`config.mk`:
```
export PLATFORM = asap7
export DESIGN_NAME = serial_addsub
export DESIGN_NICKNAME = d
export VERILOG_FILES = /design/src/rtl/serial_pkg.sv /design/src/rtl/serial_addsub_full_adder_bit.sv /design/src/rtl/serial_addsub.sv
export SDC_FILE = /design/constraint.sdc
export NUM_CORES = 1
export LEC_CHECK = 0
export BUFFER_PORTS_ARGS = -buffer_cell BUFx2_ASAP7_75t_R
export CORE_UTILIZATION = 60
export CORNER = TC
export CTS_BUF_LIST = BUFx4_ASAP7_75t_R BUFx8_ASAP7_75t_R
export DETAILED_ROUTE_END_ITERATION = 7
export GPL_TIMING_DRIVEN = 0
export PLACE_DENSITY = 0.84
export SYNTH_ARGS = -nofsm -noshare
export SYNTH_HDL_FRONTEND = slang
export SYNTH_SLANG_ARGS = --single-unit
```
`constraint.sdc`:
```
# times in ps, capacitances in fF
create_clock -name clk -period 290 [get_ports clk]
set_input_delay 14.5 -clock clk [delete_from_list [all_inputs] [get_ports clk]]
set_output_delay 14.5 -clock clk [all_outputs]
set_load 2 [all_outputs]
```
`src/rtl/serial_pkg.sv`:
```
// serial_pkg: shared state encoding and counter sizing for the bit-serial adder/subtractor
package serial_pkg;
  localparam logic [1:0] ST_IDLE  = 2'd0;
  localparam logic [1:0] ST_SHIFT = 2'd1;
  localparam logic [1:0] ST_DONE  = 2'd2;
  typedef enum logic [1:0] {S_IDLE = ST_IDLE, S_SHIFT = ST_SHIFT, S_DONE = ST_DONE} state_t;
  function automatic int cnt_w(input int w);
    return (w < 2) ? 1 : $clog2(w);
  endfunction
endpackage

```
`src/rtl/serial_addsub_full_adder_bit.sv`:
```
// full_adder_bit: 1-bit full adder assembled from the 2-input gate library cells
module xor2 (
  input  logic a,
  input  logic b,
  output logic y
);
  assign y = a ^ b;
endmodule

module and2 (
  input  logic a,
  input  logic b,
  output logic y
);
  assign y = a & b;
endmodule

module or2 (
  input  logic a,
  input  logic b,
  output logic y
);
  assign y = a | b;
endmodule

module full_adder_bit (
  input  logic a,
  input  logic b,
  input  logic cin,
  output logic s,
  output logic cout
);
  logic p, g, t;
  xor2 u_x0 (.a(a),   .b(b),   .y(p));
  xor2 u_x1 (.a(p),   .b(cin), .y(s));
  and2 u_a0 (.a(a),   .b(b),   .y(g));
  and2 u_a1 (.a(cin), .b(p),   .y(t));
  or2  u_o0 (.a(g),   .b(t),   .y(cout));
endmodule

```
`src/rtl/serial_addsub.sv`:
```
// serial_addsub: LSB-first bit-serial add/sub, one bit per clock; SERIAL_ADDSUB_OVF_EN adds signed overflow
module serial_addsub
  import serial_pkg::*;
#(
  parameter int WIDTH = 4
) (
  input  logic             clk,
  input  logic             rst,
  input  logic             start,
  input  logic             sub,
  input  logic [WIDTH-1:0] a,
  input  logic [WIDTH-1:0] b,
  output logic             busy,
  output logic             done,
  output logic [WIDTH-1:0] sum,
  output logic             cout
`ifdef SERIAL_ADDSUB_OVF_EN
  ,
`else
  ,
`endif
  output logic             ovf
);
  localparam int CW = cnt_w(WIDTH);
  state_t state_q, state_d;
  logic [CW-1:0] cnt_q, cnt_d;
  logic [WIDTH-1:0] a_q, a_d, b_q, b_d, r_q, r_d, sum_q, sum_d;
  logic c_q, c_d, cout_q, cout_d;
  logic fa_s, fa_c, last;
  full_adder_bit u_fa (.a(a_q[0]), .b(b_q[0]), .cin(c_q), .s(fa_s), .cout(fa_c));
  assign last = (state_q == S_SHIFT) && (cnt_q == CW'(WIDTH - 1));
  always_comb begin
    state_d = state_q;
    cnt_d   = cnt_q;
    a_d     = a_q;
    b_d     = b_q;
    r_d     = r_q;
    c_d     = c_q;
    sum_d   = sum_q;
    cout_d  = cout_q;
    unique case (state_q)
      S_IDLE: if (start) begin
        a_d     = a;
        b_d     = sub ? ~b : b;
        c_d     = sub;
        cnt_d   = '0;
        state_d = S_SHIFT;
      end
      S_SHIFT: begin
        a_d     = a_q >> 1;
        b_d     = b_q >> 1;
        r_d     = {fa_s, r_q[WIDTH-1:1]};
        c_d     = fa_c;
        cnt_d   = cnt_q + 1'b1;
        state_d = last ? S_DONE : S_SHIFT;
        sum_d   = last ? r_d : sum_q;
        cout_d  = last ? fa_c : cout_q;
      end
      default: state_d = S_IDLE;
    endcase
  end
  always_ff @(posedge clk) begin
    if (rst) begin
      state_q <= S_IDLE;
      cnt_q   <= '0;
      a_q     <= '0;
      b_q     <= '0;
      r_q     <= '0;
      c_q     <= 1'b0;
      sum_q   <= '0;
      cout_q  <= 1'b0;
    end else begin
      state_q <= state_d;
      cnt_q   <= cnt_d;
      a_q     <= a_d;
      b_q     <= b_d;
      r_q     <= r_d;
      c_q     <= c_d;
      sum_q   <= sum_d;
      cout_q  <= cout_d;
    end
  end
`ifdef SERIAL_ADDSUB_OVF_EN
  // c_q on the last step is the carry into the MSB
  logic ovf_q, ovf_d;
  assign ovf_d = last ? (c_q ^ fa_c) : ovf_q;
  always_ff @(posedge clk) ovf_q <= rst ? 1'b0 : ovf_d;
  assign ovf = ovf_q;
`else
  assign ovf = 1'b0;
`endif
  assign busy = (state_q == S_SHIFT);
  assign done = (state_q == S_DONE);
  assign sum  = sum_q;
  assign cout = cout_q;
endmodule

```
`asap7_excerpts/config.mk`:
```
# Some lines of asap7/config.mk
# A value set with ?= is a default, which the design's own settings replace.
export DONT_USE_CELLS          = *x1p*_ASAP7* *xp*_ASAP7*
export DONT_USE_CELLS          += SDF* ICG*
export MIN_ROUTING_LAYER       ?= M2
export MIN_CLK_ROUTING_LAYER   ?= M4
export MAX_ROUTING_LAYER       ?= M7
```
`asap7_excerpts/tech.lef`:
```
# Some lines of asap7/lef/asap7_tech_1x_201209.lef
LAYER M1
  TYPE ROUTING ;
  DIRECTION VERTICAL ;
  PITCH 0.036 ;
  WIDTH 0.018 ;
END M1
LAYER M2
  TYPE ROUTING ;
  DIRECTION HORIZONTAL ;
  WIDTH 0.018 ;
  PITCH 0.045 0.036 ;
END M2
LAYER M3
  TYPE ROUTING ;
  DIRECTION VERTICAL ;
  PITCH 0.036 ;
  WIDTH 0.018 ;
END M3
LAYER M4
  TYPE ROUTING ;
  DIRECTION HORIZONTAL ;
  PITCH 0.048 ;
  WIDTH 0.024 ;
END M4
LAYER M5
  TYPE ROUTING ;
  DIRECTION VERTICAL ;
  PITCH 0.048 ;
  WIDTH 0.024 ;
END M5
LAYER M6
  TYPE ROUTING ;
  DIRECTION HORIZONTAL ;
  PITCH 0.064 ;
  WIDTH 0.032 ;
END M6
LAYER M7
  TYPE ROUTING ;
  DIRECTION VERTICAL ;
  PITCH 0.064 ;
  WIDTH 0.032 ;
  TYPE ROUTING ;
  DIRECTION VERTICAL ;
END M7
# Some lines of asap7/lef/asap7sc7p5t_28_R_1x_220121a.lef
SITE asap7sc7p5t
  CLASS CORE ;
  SIZE 0.054 BY 0.270 ;
END asap7sc7p5t
```
`asap7_excerpts/setRC.tcl`:
```
# Some lines of asap7/setRC.tcl
# Resistance in kohm and capacitance in fF, per um of wire. Final timing uses extracted values instead.
set_layer_rc -layer M2 -resistance 4.62311E-02 -capacitance 1.84542E-01
set_layer_rc -layer M3 -resistance 3.63251E-02 -capacitance 1.53955E-01
set_layer_rc -layer M4 -resistance 2.03083E-02 -capacitance 1.89434E-01
set_layer_rc -layer M5 -resistance 1.93005E-02 -capacitance 1.71593E-01
set_layer_rc -layer M6 -resistance 1.18619E-02 -capacitance 1.76146E-01
set_layer_rc -layer M7 -resistance 1.25311E-02 -capacitance 1.47030E-01
set_wire_rc -signal -resistance 3.23151E-02 -capacitance 1.73323E-01
set_wire_rc -clock -resistance 5.13971E-02 -capacitance 1.44549E-01
```
`asap7_excerpts/cells.lib`:
```
/* Excerpt of the cell library that the flow read, with its values unchanged. Cells: for some kinds
   of gate, the type with the most total area after synthesis of the first run. It also covers part
   of the worst setup path after synthesis of the first run. Delay tables are given for some arcs of
   that path, cut to the rows and columns near its slews and loads. Of an arc's conditions, only
   those that set its delay on the path are kept. The other tables are samples, cut to their first
   index points. Units and nominal conditions, the same in each file, are given once. Everything
   else is left out. */
/* asap7/lib/NLDM/asap7sc7p5t_INVBUF_RVT_TT_nldm_220122.lib.gz */
library (asap7sc7p5t_INVBUF_RVT_TT_nldm_211120) {
  delay_model : table_lookup;
  capacitive_load_unit (1,ff);
  leakage_power_unit : "1pW";
  time_unit : "1ps";
  voltage_unit : "1V";
  nom_temperature : 25;
  nom_voltage : 0.7;
  operating_conditions (PVT_0P7V_25C) {
    process : 1;
    temperature : 25;
    voltage : 0.7;
  }
  lu_table_template (delay_template_7x7_x1) {
    variable_1 : input_net_transition;
    variable_2 : total_output_net_capacitance;
  }
  cell (BUFx12f_ASAP7_75t_R) {
    area : 0.26244;
    pin (Y) {
      direction : output;
      function : "A";
      max_capacitance : 368.64;
      timing () {
        related_pin : "A";
        timing_sense : positive_unate;
        timing_type : combinational;
        cell_fall (delay_template_7x7_x1) {
          index_1 ("10, 20, 40");
          index_2 ("5.76, 11.52");
          values ( \
            "18.1214, 20.4883", \
            "21.6225, 23.9807", \
            "27.5888, 30.0249" \
          );
        }
      }
    }
    pin (A) {
      direction : input;
      capacitance : 2.34288;
    }
  }
  cell (INVx1_ASAP7_75t_R) {
    area : 0.04374;
    leakage_power () {
      value : 51.1588;
    }
    pin (Y) {
      direction : output;
      function : "!A";
      max_capacitance : 46.08;
    }
    pin (A) {
      direction : input;
      capacitance : 0.619928;
    }
  }
}
/* asap7/lib/NLDM/asap7sc7p5t_OA_RVT_TT_nldm_211120.lib.gz */
library (asap7sc7p5t_OA_RVT_TT_nldm_211120) {
  lu_table_template (delay_template_7x7_x1) {
    variable_1 : input_net_transition;
    variable_2 : total_output_net_capacitance;
  }
  cell (OA211x2_ASAP7_75t_R) {
    area : 0.11664;
    pin (Y) {
      direction : output;
      function : "(A1 * B * C) + (A2 * B * C)";
      max_capacitance : 92.16;
      timing () {
        related_pin : "B";
        timing_sense : positive_unate;
        timing_type : combinational;
        when : "(A1 * !A2 * C)";
        cell_rise (delay_template_7x7_x1) {
          index_1 ("10, 20");
          index_2 ("1.44, 2.88, 5.76");
          values ( \
            "28.1596, 32.3016, 39.224", \
            "30.5514, 34.6914, 41.607" \
          );
        }
      }
    }
    pin (A1) {
      direction : input;
      capacitance : 0.488092;
    }
    pin (A2) {
      direction : input;
      capacitance : 0.516908;
    }
    pin (B) {
      direction : input;
      capacitance : 0.393812;
    }
    pin (C) {
      direction : input;
      capacitance : 0.404454;
    }
  }
  cell (OAI22x1_ASAP7_75t_R) {
    area : 0.1458;
    leakage_power () {
      value : 175.944;
    }
    pin (Y) {
      direction : output;
      function : "(!A1 * !A2) + (!B1 * !B2)";
      max_capacitance : 46.08;
    }
    pin (A1) {
      direction : input;
      capacitance : 1.07027;
    }
    pin (A2) {
      direction : input;
      capacitance : 1.2082;
    }
    pin (B1) {
      direction : input;
      capacitance : 0.978748;
    }
    pin (B2) {
      direction : input;
      capacitance : 1.12179;
    }
  }
}
/* asap7/lib/NLDM/asap7sc7p5t_SEQ_RVT_TT_nldm_220123.lib */
library (asap7sc7p5t_SEQ_RVT_TT_nldm_220123) {
  lu_table_template (delay_template_7x7) {
    variable_1 : input_net_transition;
    variable_2 : total_output_net_capacitance;
  }
  power_lut_template (passive_power_template_7x1) {
    variable_1 : input_transition_time;
  }
  cell (DFFHQNx1_ASAP7_75t_R) {
    area : 0.2916;
    leakage_power () {
      value : 229.737;
    }
    pin (QN) {
      direction : output;
      function : "IQN";
      max_capacitance : 46.08;
      timing () {
        related_pin : "CLK";
        timing_sense : non_unate;
        timing_type : rising_edge;
        cell_rise (delay_template_7x7) {
          index_1 ("5, 10");
          index_2 ("1.44, 2.88, 5.76, 11.52");
          values ( \
            "51.7585, 59.6949, 73.0025, 96.6372", \
            "53.4897, 61.4278, 74.7336, 98.3684" \
          );
        }
      }
    }
    pin (CLK) {
      direction : input;
      capacitance : 0.474736;
      internal_power () {
        when : "(!D * !QN)";
        fall_power (passive_power_template_7x1) {
          index_1 ("5, 10, 20");
          values ( \
            "0.573837, 0.570405, 0.564506" \
          );
        }
      }
    }
    pin (D) {
      direction : input;
      capacitance : 0.558822;
    }
    ff (IQN,IQNN) {
      clocked_on : "CLK";
      next_state : "!D";
    }
  }
}
/* asap7/lib/NLDM/asap7sc7p5t_SIMPLE_RVT_TT_nldm_211120.lib.gz */
library (asap7sc7p5t_SIMPLE_RVT_TT_nldm_211120) {
  lu_table_template (delay_template_7x7_x1) {
    variable_1 : input_net_transition;
    variable_2 : total_output_net_capacitance;
  }
  cell (NAND2x1_ASAP7_75t_R) {
    area : 0.08748;
    pin (Y) {
      direction : output;
      function : "(!A) + (!B)";
      max_capacitance : 46.08;
      timing () {
        related_pin : "B";
        timing_sense : negative_unate;
        timing_type : combinational;
        cell_rise (delay_template_7x7_x1) {
          index_1 ("5, 10, 20");
          index_2 ("0.72, 1.44");
          values ( \
            "8.419, 11.4826", \
            "10.162, 13.1686", \
            "13.3084, 16.7799" \
          );
        }
      }
    }
    pin (A) {
      direction : input;
      capacitance : 0.990183;
    }
    pin (B) {
      direction : input;
      capacitance : 0.990331;
    }
  }
  cell (NOR2x1_ASAP7_75t_R) {
    area : 0.08748;
    pin (Y) {
      direction : output;
      function : "(!A * !B)";
      max_capacitance : 46.08;
      timing () {
        related_pin : "B";
        timing_sense : negative_unate;
        timing_type : combinational;
        cell_fall (delay_template_7x7_x1) {
          index_1 ("20, 40, 80");
          index_2 ("1.44, 2.88");
          values ( \
            "14.8341, 19.867", \
            "19.5744, 26.2043", \
            "25.9605, 35.1044" \
          );
        }
      }
    }
    pin (A) {
      direction : input;
      capacitance : 1.00136;
    }
    pin (B) {
      direction : input;
      capacitance : 1.01718;
    }
  }
}
```
======== Cells and area after synthesis of the first run, for the excerpt's cell types ========
cells by type
  library cell      count  area (um^2)
  DFFHQNx1          21     6.124
  OAI22x1           8      1.166
  OA211x2           9      1.050
  INVx1             20     0.875
  NAND2x1           9      0.787
  BUFx12f           2      0.525
  NOR2x1            1      0.087
  other types (21)  37     4.622
  total             107    15.236

======== Cell delays on the worst setup path before layout of the first run ========
No wires, ideal clock.
launch
  kind .................................... register to register
  launch clock arrival .................... 0.0 ps
arc by arc
  library cell  timing arc  edges         input transition (ps)  load (fF)  arc delay (ps)  output arrival (ps)
  DFFHQNx1      CLK -> QN   rise -> rise  0.0                    3.85       62.4            62.4
  NOR2x1        B -> Y      rise -> fall  45.1                   1.85       22.4            84.8
  AND3x4        C -> Y      fall -> fall  23.5                   3.33       34.6            119.4
  BUFx12f       A -> Y      fall -> fall  12.9                   7.07       19.7            139.1
  NAND2x1       B -> Y      fall -> rise  9.4                    0.39       8.6             147.7
  OA211x2       B -> Y      rise -> rise  18.8                   0.56       27.7            175.4
at the end point
  arrival time ............................ 175.4 ps
  required time ........................... 269.9 ps
  setup slack ............................. 94.5 ps

==> reports/qor_table.md, run 1 <==
| Item | Reported |
| --- | --- |
| Synth Instances | 107 |
| Total M4 wirelength after detailed routing | 24 um |
| Clock Latency Late Sink | 53 ps |
| Count of final setup violators | 0 |
| Root buffer selected by CTS | BUFx4 |
| Final number of hold-violating endpoints | 0 |
| Capturing element type of the critical path | primary output |
| Sequential group share of total power | 54.2% |
| End point of the worst hold path | b_q[0] |
| Flip-flop and latch count after synthesis | 21 |
| Resize count post-CTS | 0 |
| Filler cells | 140 |
| F_max | 4246 MHz |
| Rows | 18 |
| P_leak | 0.01582 uW |
| Final Slew Violations | 0 |
| CTS sink cnt | 21 |
| Total power draw | 176.0 uW |
| Top routing layer in use | M5 |
| Chip Height | 7.039 um |
| Syn Std Cell Area | 15.24 sq um |
| Class of the tightest hold or removal check | input pin to flip-flop |
| I/O pin count | 20 |
| Clock buffer count from CTS | 3 |
| Final total negative setup slack | 0 ps |
| WL/cell | 1.375 um |
| Hold Path Stages | 3 |
| Net count after synthesis | 120 |
| Crit Path Class | flip-flop to primary output |
| Worst vdd ir | 5340 uV |
| Maximum number of pins on one net before global-route repair | 13 |
| Routed M3 length | 109 um |
| Drt pass-1 iters | 2 |
| Power per cell area | 9682 mW/mm^2 |
| Combinational cell fraction of total power | 19.3% |
| Capturing point of the worst reg2reg path | sum[3] |
| Count of nets left with antenna violations after detail routing | 0 |
| Clock transition time at the flip-flop clock pins of the worst setup and hold paths | 23 ps |
| Number of buffers inserted by port buffering | 17 |
| Post-detailed-placement half-perimeter wirelength | 171.5 um |
| Data required time of the worst path | 276 ps |
| Area of the die | 49.55 sq um |
| Number of DRC markers in iteration 0 | 19 |
| Distinct cells, synth | 28 |
| Starting density of the core | 63.10% |
| Crit-path max FO | 10 |
| Synth Warn # | 1 |
| Avg Synthesized Cell Area | 0.1424 sq um |
| Routed M2 length | 87 um |
| Die W | 7.039 um |
| Post-route clock period utilization | 81.21% |
| Routed WL | 231 um |
| Switch Pwr | 48.09 uW |
| Pint | 127.9 uW |
| Post-Route Hold Slack | 3.725 ps |
| Share of flip-flops with an asynchronous set or reset | 0% |
| Sequential element share of the synthesized area | 40.19% |
| CTS tree | done |
| Number of global-route vias before repair | 974 |
| Final min period | 235.5 ps |
| P&R area growth vs syn | 19.33% |
| Hold Crit Start | sub |
| Clock Skew | 2.717 ps |
| Arr. time, crit path | 221 ps |
| Core ar. | 24.14 sq um |
| Via count | 999 |
| Portion of total power attributed to the clock network | 26.5% |
| Register-to-Register Path Depth | 5 |
| Number of levels in the clock H-tree | 1 |
| Worst-case register-to-register setup slack | 89 ps |
| Final nets | 146 |
| Wire length of the first global-routing pass | 392 um |
| Max-Slew Margin vs Limit | 81.33% |
| RR Startpoint | cnt_q[0] |
| Proportion of layout cells with a drive suffix above 1 | 45.45% |
| Via density | 5.946 |
| Transition time at the pin with the least slew margin | 59.75 ps |
| Remaining global-route overflow | 0 |
| Clock Tree Buf Depth | 2 |
| Final weighted congestion of routability-driven global placement | 0.4798 |
| Overall track demand over capacity in global routing | 6.100% |
| CP Launch Type | flip-flop |
| Prevailing post-synth register cell | DFFHQNx1 |
| # DRC | 0 |
| Unrepaired setup endpoints after global routing | false |
| Switch share | 27.32% |
| Status | finished, final reports clean |
| Count of antenna diodes in the layout | 0 |
| Maxcap violations | 0 |
final cells by class:
| type | instances | area [sq um] | area share [%] |
|---|---|---|---|
| plain buffers | 7 | 0.9331 | 5.132 |
| clock buffers | 3 | 0.3062 | 1.684 |
| clock inverters | 1 | 0.05832 | 0.3208 |
| inverters | 22 | 1.094 | 6.014 |
| multi-input cells | 56 | 7.042 | 38.73 |
| flip-flops and latches | 21 | 6.124 | 33.68 |
| well taps | 36 | 1.050 | 5.774 |
| tie cells | 1 | 0.04374 | 0.2406 |
| repair buffers | 21 | 1.531 | 8.420 |
repair_timing:
item	4_1_cts	5_1_grt
setup endpoints to repair	0	0
setup buffers	0	0
hold buffers	4	0
hold endpoints to repair	4	0
through the flow:
step	utilization, %	instance area, sq um	cells	worst slack (ps)
after floorplan	-	15.24	107	94.47
after global placement	72.58	17.53	160	85.90
after detailed placement	72.58	17.53	160	85.33
after CTS	75.30	18.18	168	54.64
after global routing	75.30	18.18	168	49.67
final	75.30	18.18	168	54.49
cell usage after synthesis, types with 2 or more instances:
master    number  share of area [%]
OA211x2        9                6.9
INVx1         20                5.7
BUFx12f        2                3.4
AO221x1        3                2.9
OA21x2         2                1.3
AND2x2         4                2.3
NAND2x1        9                5.2
DFFHQNx1      21                 40
NAND2x2        2                1.9
XNOR2x2        4                4.2
AOI211x1       2                2.3
OA22x2         3                2.9
BUFx2          4                1.9
OAI22x1        8                7.7
how the worst max path moves through the flow:
| stage | startpoint | to | slack, ps | cells past startpoint |
|---|---|---|---|---|
| final | state_q[0] | busy | 54 | 5 |
| after global routing | state_q[0] | busy | 50 | 5 |
| after CTS | state_q[0] | busy | 55 | 5 |
| after detailed placement | cnt_q[0] | sum[3] | 85 | 5 |
| after global placement | b_q[0] | sum[3] | 86 | 4 |
| after floorplan | cnt_q[0] | sum[3] | 94 | 5 |
power groups by stage:
stage / Combinational (uW) / Clock, uW / Sequential (uW)
after global routing: 35.6 / 49.5 / 95.8
after global placement: 32.6 / 0 / 98.9
after floorplan: 27.5 / 0 / 98.6
after detailed placement: 32.9 / 0 / 99.0
after CTS: 34.0 / 47.7 / 95.5
final: 34.0 / 46.6 / 95.5
cell usage in the layout (no fill, tap or decap):
cell type	n
OR3x1	1
AND3x1	1
OA211x2	9
INVx1	20
OA21x2	2
DFFHQNx1	21
BUFx2	25
XNOR2x2	4
FAx1	1
AOI221x1	1
BUFx4	3
OAI22x1	8
AND3x4	1
AO21x1	1
NOR3x1	1
OA22x2	3
OR2x2	1
OAI21x1	1
INVx8	1
AOI211x1	2
NAND2x1	9
BUFx12f	2
INVx2	1
AO221x1	3
TIELOx1	1
BUFx4f	1
AND2x2	4
INVx3	1
NOR2x1	1
NAND2x2	2
cell families after synthesis:
kind of cell | synth area share, %
adders and majority gates | 1.340
xor gates and xnor gates | 4.211
buffers and inverters | 13.30
DFF | 40.19
and+or+nand+nor | 14.07
AOI/OAI and AO/OA | 26.60
other | 0.2871
per-layer routing:
metal	vias to the layer above	global-route usage, %
M1	401	-
M6	0	0
M7	-	0
M3	52	11.73
M5	0	2.474
M4	15	2.588
M2	531	13.19
state kept, by name, indices dropped and copies added (netlist names):
name     flops
r_q          3
sum          4
b_q          4
c_q          1
state_q      2
cnt_q        2
cout         1
a_q          4
critical path, cell delays in order (launching register included):
cell and delay (ps):
DFFHQNx1 63, BUFx12f 26, INVx8 9, NAND2x2 26
INVx3 16, BUFx2 25
(Power assumes the default switching activity.)
==> run 2, diff against run 1 <==
Settings changed: ABC_AREA set to 1, CORE_UTILIZATION 60 to 53, PLACE_DENSITY 0.84 to 0.78.
Clock period 290 ps to 200 ps, I/O delays scaled along.
==> reports/qor_table.md, run 2 <==
| Item | Reported |
| --- | --- |
| Transition time at the pin with the least slew margin | 65.94 ps |
| Net count after synthesis | 142 |
| Post-detailed-placement half-perimeter wirelength | 197.2 um |
| Via count | 1,134 |
| Critical-path cell with the highest stage delay | DFFHQNx1 |
| Synth Instances | 129 |
| Unrepaired setup endpoints after global routing | true |
| Final core utilization | 72.57% |
| Chip Height | 7.697 um |
| Library cell occupying the most area in the post-synthesis netlist | DFFHQNx1 |
| Post-route clock period utilization | 99.60% |
| Clock Skew | 2.992 ps |
| WL/cell | 1.299 um |
| Power per cell area | 11,890 mW/mm^2 |
| Max-Slew Margin vs Limit | 79.39% |
| Area of the die | 59.24 sq um |
| Drt pass-1 iters | 3 |
| Synth Warn # | 1 |
| Prevailing post-synth register cell | DFFHQNx1 |
| Root buffer selected by CTS | BUFx4 |
| Final weighted congestion of routability-driven global placement | 0.4635 |
| F_max | 5020 MHz |
| P&R area growth vs syn | 29.16% |
| Switch Pwr | 76.44 uW |
| Area share of the leading cell type in the synthesized netlist | 35.59% |
| Maxcap violations | 0 |
| Clock buffer count from CTS | 3 |
| Most frequently used cell type in the post-synthesis netlist | AOI21x1 |
| Sequential element share of the synthesized area | 35.59% |
| I/O pin count | 20 |
| Crit-path max FO | 7 |
| Filler cells | 137 |
| Count of final setup violators | 0 |
| P_leak | 0.02077 uW |
| Count of antenna diodes in the layout | 0 |
| Most used cells in the layout excluding fill and tap cells | 26 x BUFx2, 23 x AOI21x1, 21 x DFFHQNx1 |
| Final number of hold-violating endpoints | 0 |
| Core ar. | 30.62 sq um |
| Number of levels in the clock H-tree | 1 |
| Distinct cells, synth | 23 |
| Status | finished, final reports clean |
| Final Slew Violations | 0 |
| Wire length of the first global-routing pass | 473 um |
| Clock Latency Late Sink | 53 ps |
| Die W | 7.697 um |
| Most frequent cells after synthesis | 23 x AOI21x1, 21 x DFFHQNx1, 20 x INVx1, 10 x NAND2x1, 8 x OAI21x1 |
| Rows | 20 |
| Combinational cell fraction of total power | 22.6% |
| Dpl cells | 186 |
| Switch share | 28.94% |
| Remaining global-route overflow | 0 |
| Final nets | 185 |
| Number of DRC markers in iteration 0 | 11 |
| Count of nets left with antenna violations after detail routing | 0 |
| Overall track demand over capacity in global routing | 6.255% |
| Starting density of the core | 56.19% |
| Maximum number of pins on one net before global-route repair | 13 |
| Final min period | 199.2 ps |
| Worst vdd ir | 6474 uV |
| Number of buffers inserted by port buffering | 17 |
| Clock transition time at the flip-flop clock pins of the worst setup and hold paths | 25 ps |
| Portion of total power attributed to the clock network | 25.9% |
| Via density | 5.374 |
| Share of flip-flops with an asynchronous set or reset | 0% |
| Data required time of the worst path | 190 ps |
| Crit Path Class | flip-flop to primary output |
| Maximum single-stage delay on the critical path | 55 ps |
| Cells taking the most area after synthesis | DFFHQNx1 36%, AOI21x1 16%, NOR3x1 6.5% |
| CP Launch Type | flip-flop |
| Routed WL | 274 um |
| CTS tree | done |
| Flip-flop and latch count after synthesis | 21 |
| Most frequent standard cell in the layout excluding fill and tap cells | BUFx2 |
| Buf+Inv Stages, Crit Path | 3 |
| Kind of cell adding the most delay to the critical path | buffers and inverters |
| Capturing element type of the critical path | primary output |
| Number of global-route vias before repair | 1,167 |
| Syn Std Cell Area | 17.20 sq um |
| Clock Tree Buf Depth | 2 |
| Proportion of layout cells with a drive suffix above 1 | 41.52% |
| Avg Synthesized Cell Area | 0.1334 sq um |
| Pint | 187.7 uW |
| Class of the tightest hold or removal check | input pin to flip-flop |
| Critical path, cell by cell | BUFx12, BUFx12f, NOR2x2, BUFx6f |
| Number of non-filler instances in the completed layout | 211 |
| Sequential group share of total power | 51.6% |
| # DRC | 0 |
| Arr. time, crit path | 189 ps |
| CTS sink cnt | 21 |
==> run 2: kinds of logic after synthesis <==
| logic type | Yosys count | synth area share, % |
|---|---|---|
| other cells | 1 | 0.2542 |
| flops | 21 | 35.59 |
| compound gates | 37 | 24.66 |
| xor+xnor | 4 | 3.729 |
| fa+ha+maj | 1 | 1.186 |
| simple gates | 37 | 23.81 |
| buf+inv | 28 | 10.76 |
==> run 2: final timing paths <==
| path | start | slack (ps) | cells after the start | end |
|---|---|---|---|---|
| worst max-delay path | state_q[1] | 0.8 | 4 | done |
| worst min-delay path | start | 2 | 3 | state_q[0] |
| worst min register to register | r_q[2] | 59 | 1 | r_q[1] |
| worst max register to register | state_q[1] | 7 | 6 | b_q[0] |
==> run 2: metrics by stage <==
step                      power, uW  instance area, sq um  hold slack, ps  setup WS, ps  TNS, ps
after floorplan               181.6                 17.20           18.71        0.8924        0
after global placement        189.3                 19.61           36.75        -8.513   -76.85
after detailed placement      190.1                 19.61           38.03        -12.28   -104.9
after CTS                     262.2                 21.58           1.871       -0.8453  -0.8453
after global routing          271.5                 22.22           4.749        -5.067   -9.299
final                         264.1                 22.22           2.471        0.8042        0
==> run 2: power groups by stage <==
stage / Clock, uW / Sequential (uW) / Combinational, uW
after floorplan: 0 / 141 / 40.6
after global placement: 0 / 141 / 47.9
after detailed placement: 0 / 142 / 48.6
after CTS: 68.6 / 136 / 57.5
after global routing: 72.4 / 137 / 62.5
final: 68.3 / 136 / 59.6
==> run 2: worst reg2reg max path: cells and delay by family (launching register included) <==
| kind | cells | stage delay (ps) |
|---|---|---|
| compound gates | 3 | 52 |
| flops | 1 | 55 |
| buf+inv | 3 | 73 |
==> run 2: timing repair <==
action,in CTS,in global routing
endpoints found under the setup margin,19,12
setup buffers,8,5
gates resized for setup,8,4
pin swaps,2,2
hold endpoints to repair,11,0
hold buffers,8,0
==> run 2: layer usage <==
| metal | share of wire (%) | routed length, um | GRT usage (%) | vias to the layer above |
|---|---|---|---|---|
| M2 | 38 | 104 | 12.58 | 591 |
| M3 | 50 | 137 | 13.15 | 46 |
| M1 | - | - | - | 484 |
| M5 | 3.6 | 10 | 2.309 | 0 |
| M6 | 0 | 0 | 0 | 0 |
| M4 | 8.0 | 22 | 2.261 | 13 |
| M7 | 0 | 0 | 0 | - |
==> run 2: final cells by class <==
cell class | instances | area (sq um) | area share, %
multi-input combinational | 79 | 9.244 | 41.60
timing repair buffer | 38 | 3.339 | 15.03
tie | 1 | 0.04374 | 0.1969
sequential | 21 | 6.124 | 27.56
clock inverter | 1 | 0.05832 | 0.2625
inverter | 22 | 1.196 | 5.381
clock buffer | 3 | 0.3062 | 1.378
tap | 40 | 1.166 | 5.249
buffer | 6 | 0.7436 | 3.346
==> run 3, diff against run 2 <==
Settings changed: CORE_UTILIZATION 53 to 50, PLACE_DENSITY 0.78 to 0.75.
==> reports/qor_table.md, run 3 (synthesized netlist as in run 2, its figures left out) <==
| Item | Reported |
| --- | --- |
| Max-Slew Margin vs Limit | 72.42% |
| Critical-path cell with the highest stage delay | DFFHQNx1 |
| P_leak | 0.02048 uW |
| Arr. time, crit path | 188 ps |
| # DRC | 0 |
| Count of antenna diodes in the layout | 0 |
| Core ar. | 33.07 sq um |
| M3 track utilization from global routing | 11.28% |
| CTS sink cnt | 21 |
| Data required time of the worst path | 190 ps |
| Count of final setup violators | 0 |
| Post-route clock period utilization | 98.94% |
| Kind of cell adding the most delay to the critical path | buffers and inverters |
| Final Slew Violations | 0 |
| Clock Latency Late Sink | 52 ps |
| P&R area growth vs syn | 28.22% |
| Routed WL | 245 um |
| F_max | 5053 MHz |
| Clock Tree Buf Depth | 2 |
| Critical path, cell by cell | BUFx12, BUFx12f, NOR2x2, BUFx6f |
| CP Launch Type | flip-flop |
| WL/cell | 1.156 um |
| Most used cells in the layout excluding fill and tap cells | 26 x BUFx2, 23 x AOI21x1, 21 x DFFHQNx1 |
| Post-detailed-placement half-perimeter wirelength | 189.7 um |
| Overall track demand over capacity in global routing | 5.684% |
| Final number of hold-violating endpoints | 0 |
| Area of the die | 61.86 sq um |
| Post-Route Hold Slack | 3.683 ps |
| Path length in cells of the critical path | 4 |
| CTS tree | done |
| Dpl cells | 188 |
| Maximum number of pins on one net before global-route repair | 13 |
| Transition time at the pin with the least slew margin | 88.25 ps |
| First element of the critical path | state_q[1] |
| Status | finished, final reports clean |
| Capturing element type of the critical path | primary output |
| Remaining global-route overflow | 0 |
| Rows | 21 |
| Crit Path Class | flip-flop to primary output |
| Crit-path max FO | 7 |
| Maxcap violations | 0 |
| RR Startpoint | state_q[1] |
| Class of the tightest hold or removal check | input pin to flip-flop |
| GR peak layer | M2 |
| Starting density of the core | 52.03% |
| Via count | 1,057 |
| Power per cell area | 11,790 mW/mm^2 |
| Filler cells | 179 |
| Die W | 7.865 um |
| Root buffer selected by CTS | BUFx4 |
| Clock buffer count from CTS | 3 |
| Worst-case register-to-register setup slack | 4 ps |
| Via density | 4.986 |
| Drt pass-1 iters | 2 |
| Proportion of layout cells with a drive suffix above 1 | 40.59% |
| Capturing point of the worst reg2reg path | cnt_q[0] |
| Final min period | 197.9 ps |
| Number of non-filler instances in the completed layout | 212 |
| Worst vdd ir | 7603 uV |
| Number of levels in the clock H-tree | 1 |
| Grt M4 use | 1.806% |
| Most frequent standard cell in the layout excluding fill and tap cells | BUFx2 |
| Number of buffers inserted by port buffering | 17 |
| I/O pin count | 20 |
| Register-to-Register Path Depth | 6 |
| Capturing element of the worst setup path | done |
| Number of DRC markers in iteration 0 | 27 |
| Wire length of the first global-routing pass | 440 um |
| Maximum single-stage delay on the critical path | 55 ps |
| Clock Skew | 2.720 ps |
| Clock transition time at the flip-flop clock pins of the worst setup and hold paths | 24 ps |
| Number of global-route vias before repair | 1,113 |
| Final nets | 184 |
| Count of nets left with antenna violations after detail routing | 0 |
| Buf+Inv Stages, Crit Path | 3 |
| Chip Height | 7.865 um |
| Routing usage on M2 | 11.93% |
| Unrepaired setup endpoints after global routing | true |
| Final weighted congestion of routability-driven global placement | 0.4656 |
run 3: cell types whose count changed in the layout (fill, tap and decap cells not counted):
| cell | change |
|---|---|
| INVx1 | +1 |
| INVx2 | -1 |
| BUFx6f | -2 |
| BUFx3 | +1 |
run 3: tightest hold or removal path, delay by kind of cell:
kind,cells,cell delay (ps)
AO/OA/AOI/OAI,2,43
buffers and inverters,1,18
run 3: area by class of cell:
| type | count | area, sq um | area share, % |
|---|---|---|---|
| Buffer | 6 | 0.6853 | 3.106 |
| Clock buffer | 3 | 0.3062 | 1.388 |
| Clock inverter | 1 | 0.05832 | 0.2644 |
| Inverter | 22 | 1.181 | 5.354 |
| Multi-Input combinational cell | 79 | 9.244 | 41.90 |
| Sequential cell | 21 | 6.124 | 27.76 |
| Tap cell | 42 | 1.225 | 5.552 |
| Tie cell | 1 | 0.04374 | 0.1983 |
| Timing Repair Buffer | 37 | 3.193 | 14.47 |
run 3: layer usage:
| layer | up-vias | routed length (um) |
|---|---|---|
| M7 | - | 0 |
| M6 | 0 | 0 |
| M5 | 0 | 10 |
| M4 | 12 | 15 |
| M3 | 30 | 119 |
| M2 | 533 | 100 |
| M1 | 482 | - |
run 3: worst min-delay path by stage:
stage               startpoint         end  slack, ps  depth (start not counted)
finish                   start  state_q[0]          4                          3
global route              b[1]      b_q[1]          3                          4
global placement          a[2]      a_q[2]         37                          3
floorplan                 a[2]      a_q[2]         19                          2
detailed placement        a[2]      a_q[2]         37                          3
CTS                      start  state_q[0]          3                          3
run 3: what timing repair did:
| action | in CTS | in global routing |
|---|---|---|
| setup buffers | 8 | 4 |
| pin swaps | 2 | 3 |
| endpoints found under the hold margin | 11 | 0 |
| endpoints found under the setup margin | 18 | 8 |
| gates resized for setup | 7 | 3 |
| hold buffers | 8 | 0 |
run 3: power breakdown:
group | total, uW | internal [uW] | switching (uW)
Clock | 67.5 | 28.6 | 38.9
Sequential | 136 | 131 | 4.61
Combinational | 56.6 | 25.8 | 30.8
Total | 260 | 186 | 74.3
run 3: metrics by stage:
| step | total power, uW | setup WS, ps | TNS [ps] | util, % | cell area [sq um] |
|---|---|---|---|---|---|
| after floorplan | 181.6 | 0.8924 | 0 | - | 17.20 |
| after global placement | 189.3 | -10.06 | -88.62 | 59.48 | 19.67 |
| after detailed placement | 190.1 | -12.20 | -111.2 | 59.48 | 19.67 |
| after CTS | 261.9 | -0.3908 | -0.3908 | 65.39 | 21.62 |
| after global routing | 268.4 | -3.072 | -4.405 | 66.71 | 22.06 |
| final | 260.1 | 2.113 | 0 | 66.71 | 22.06 |
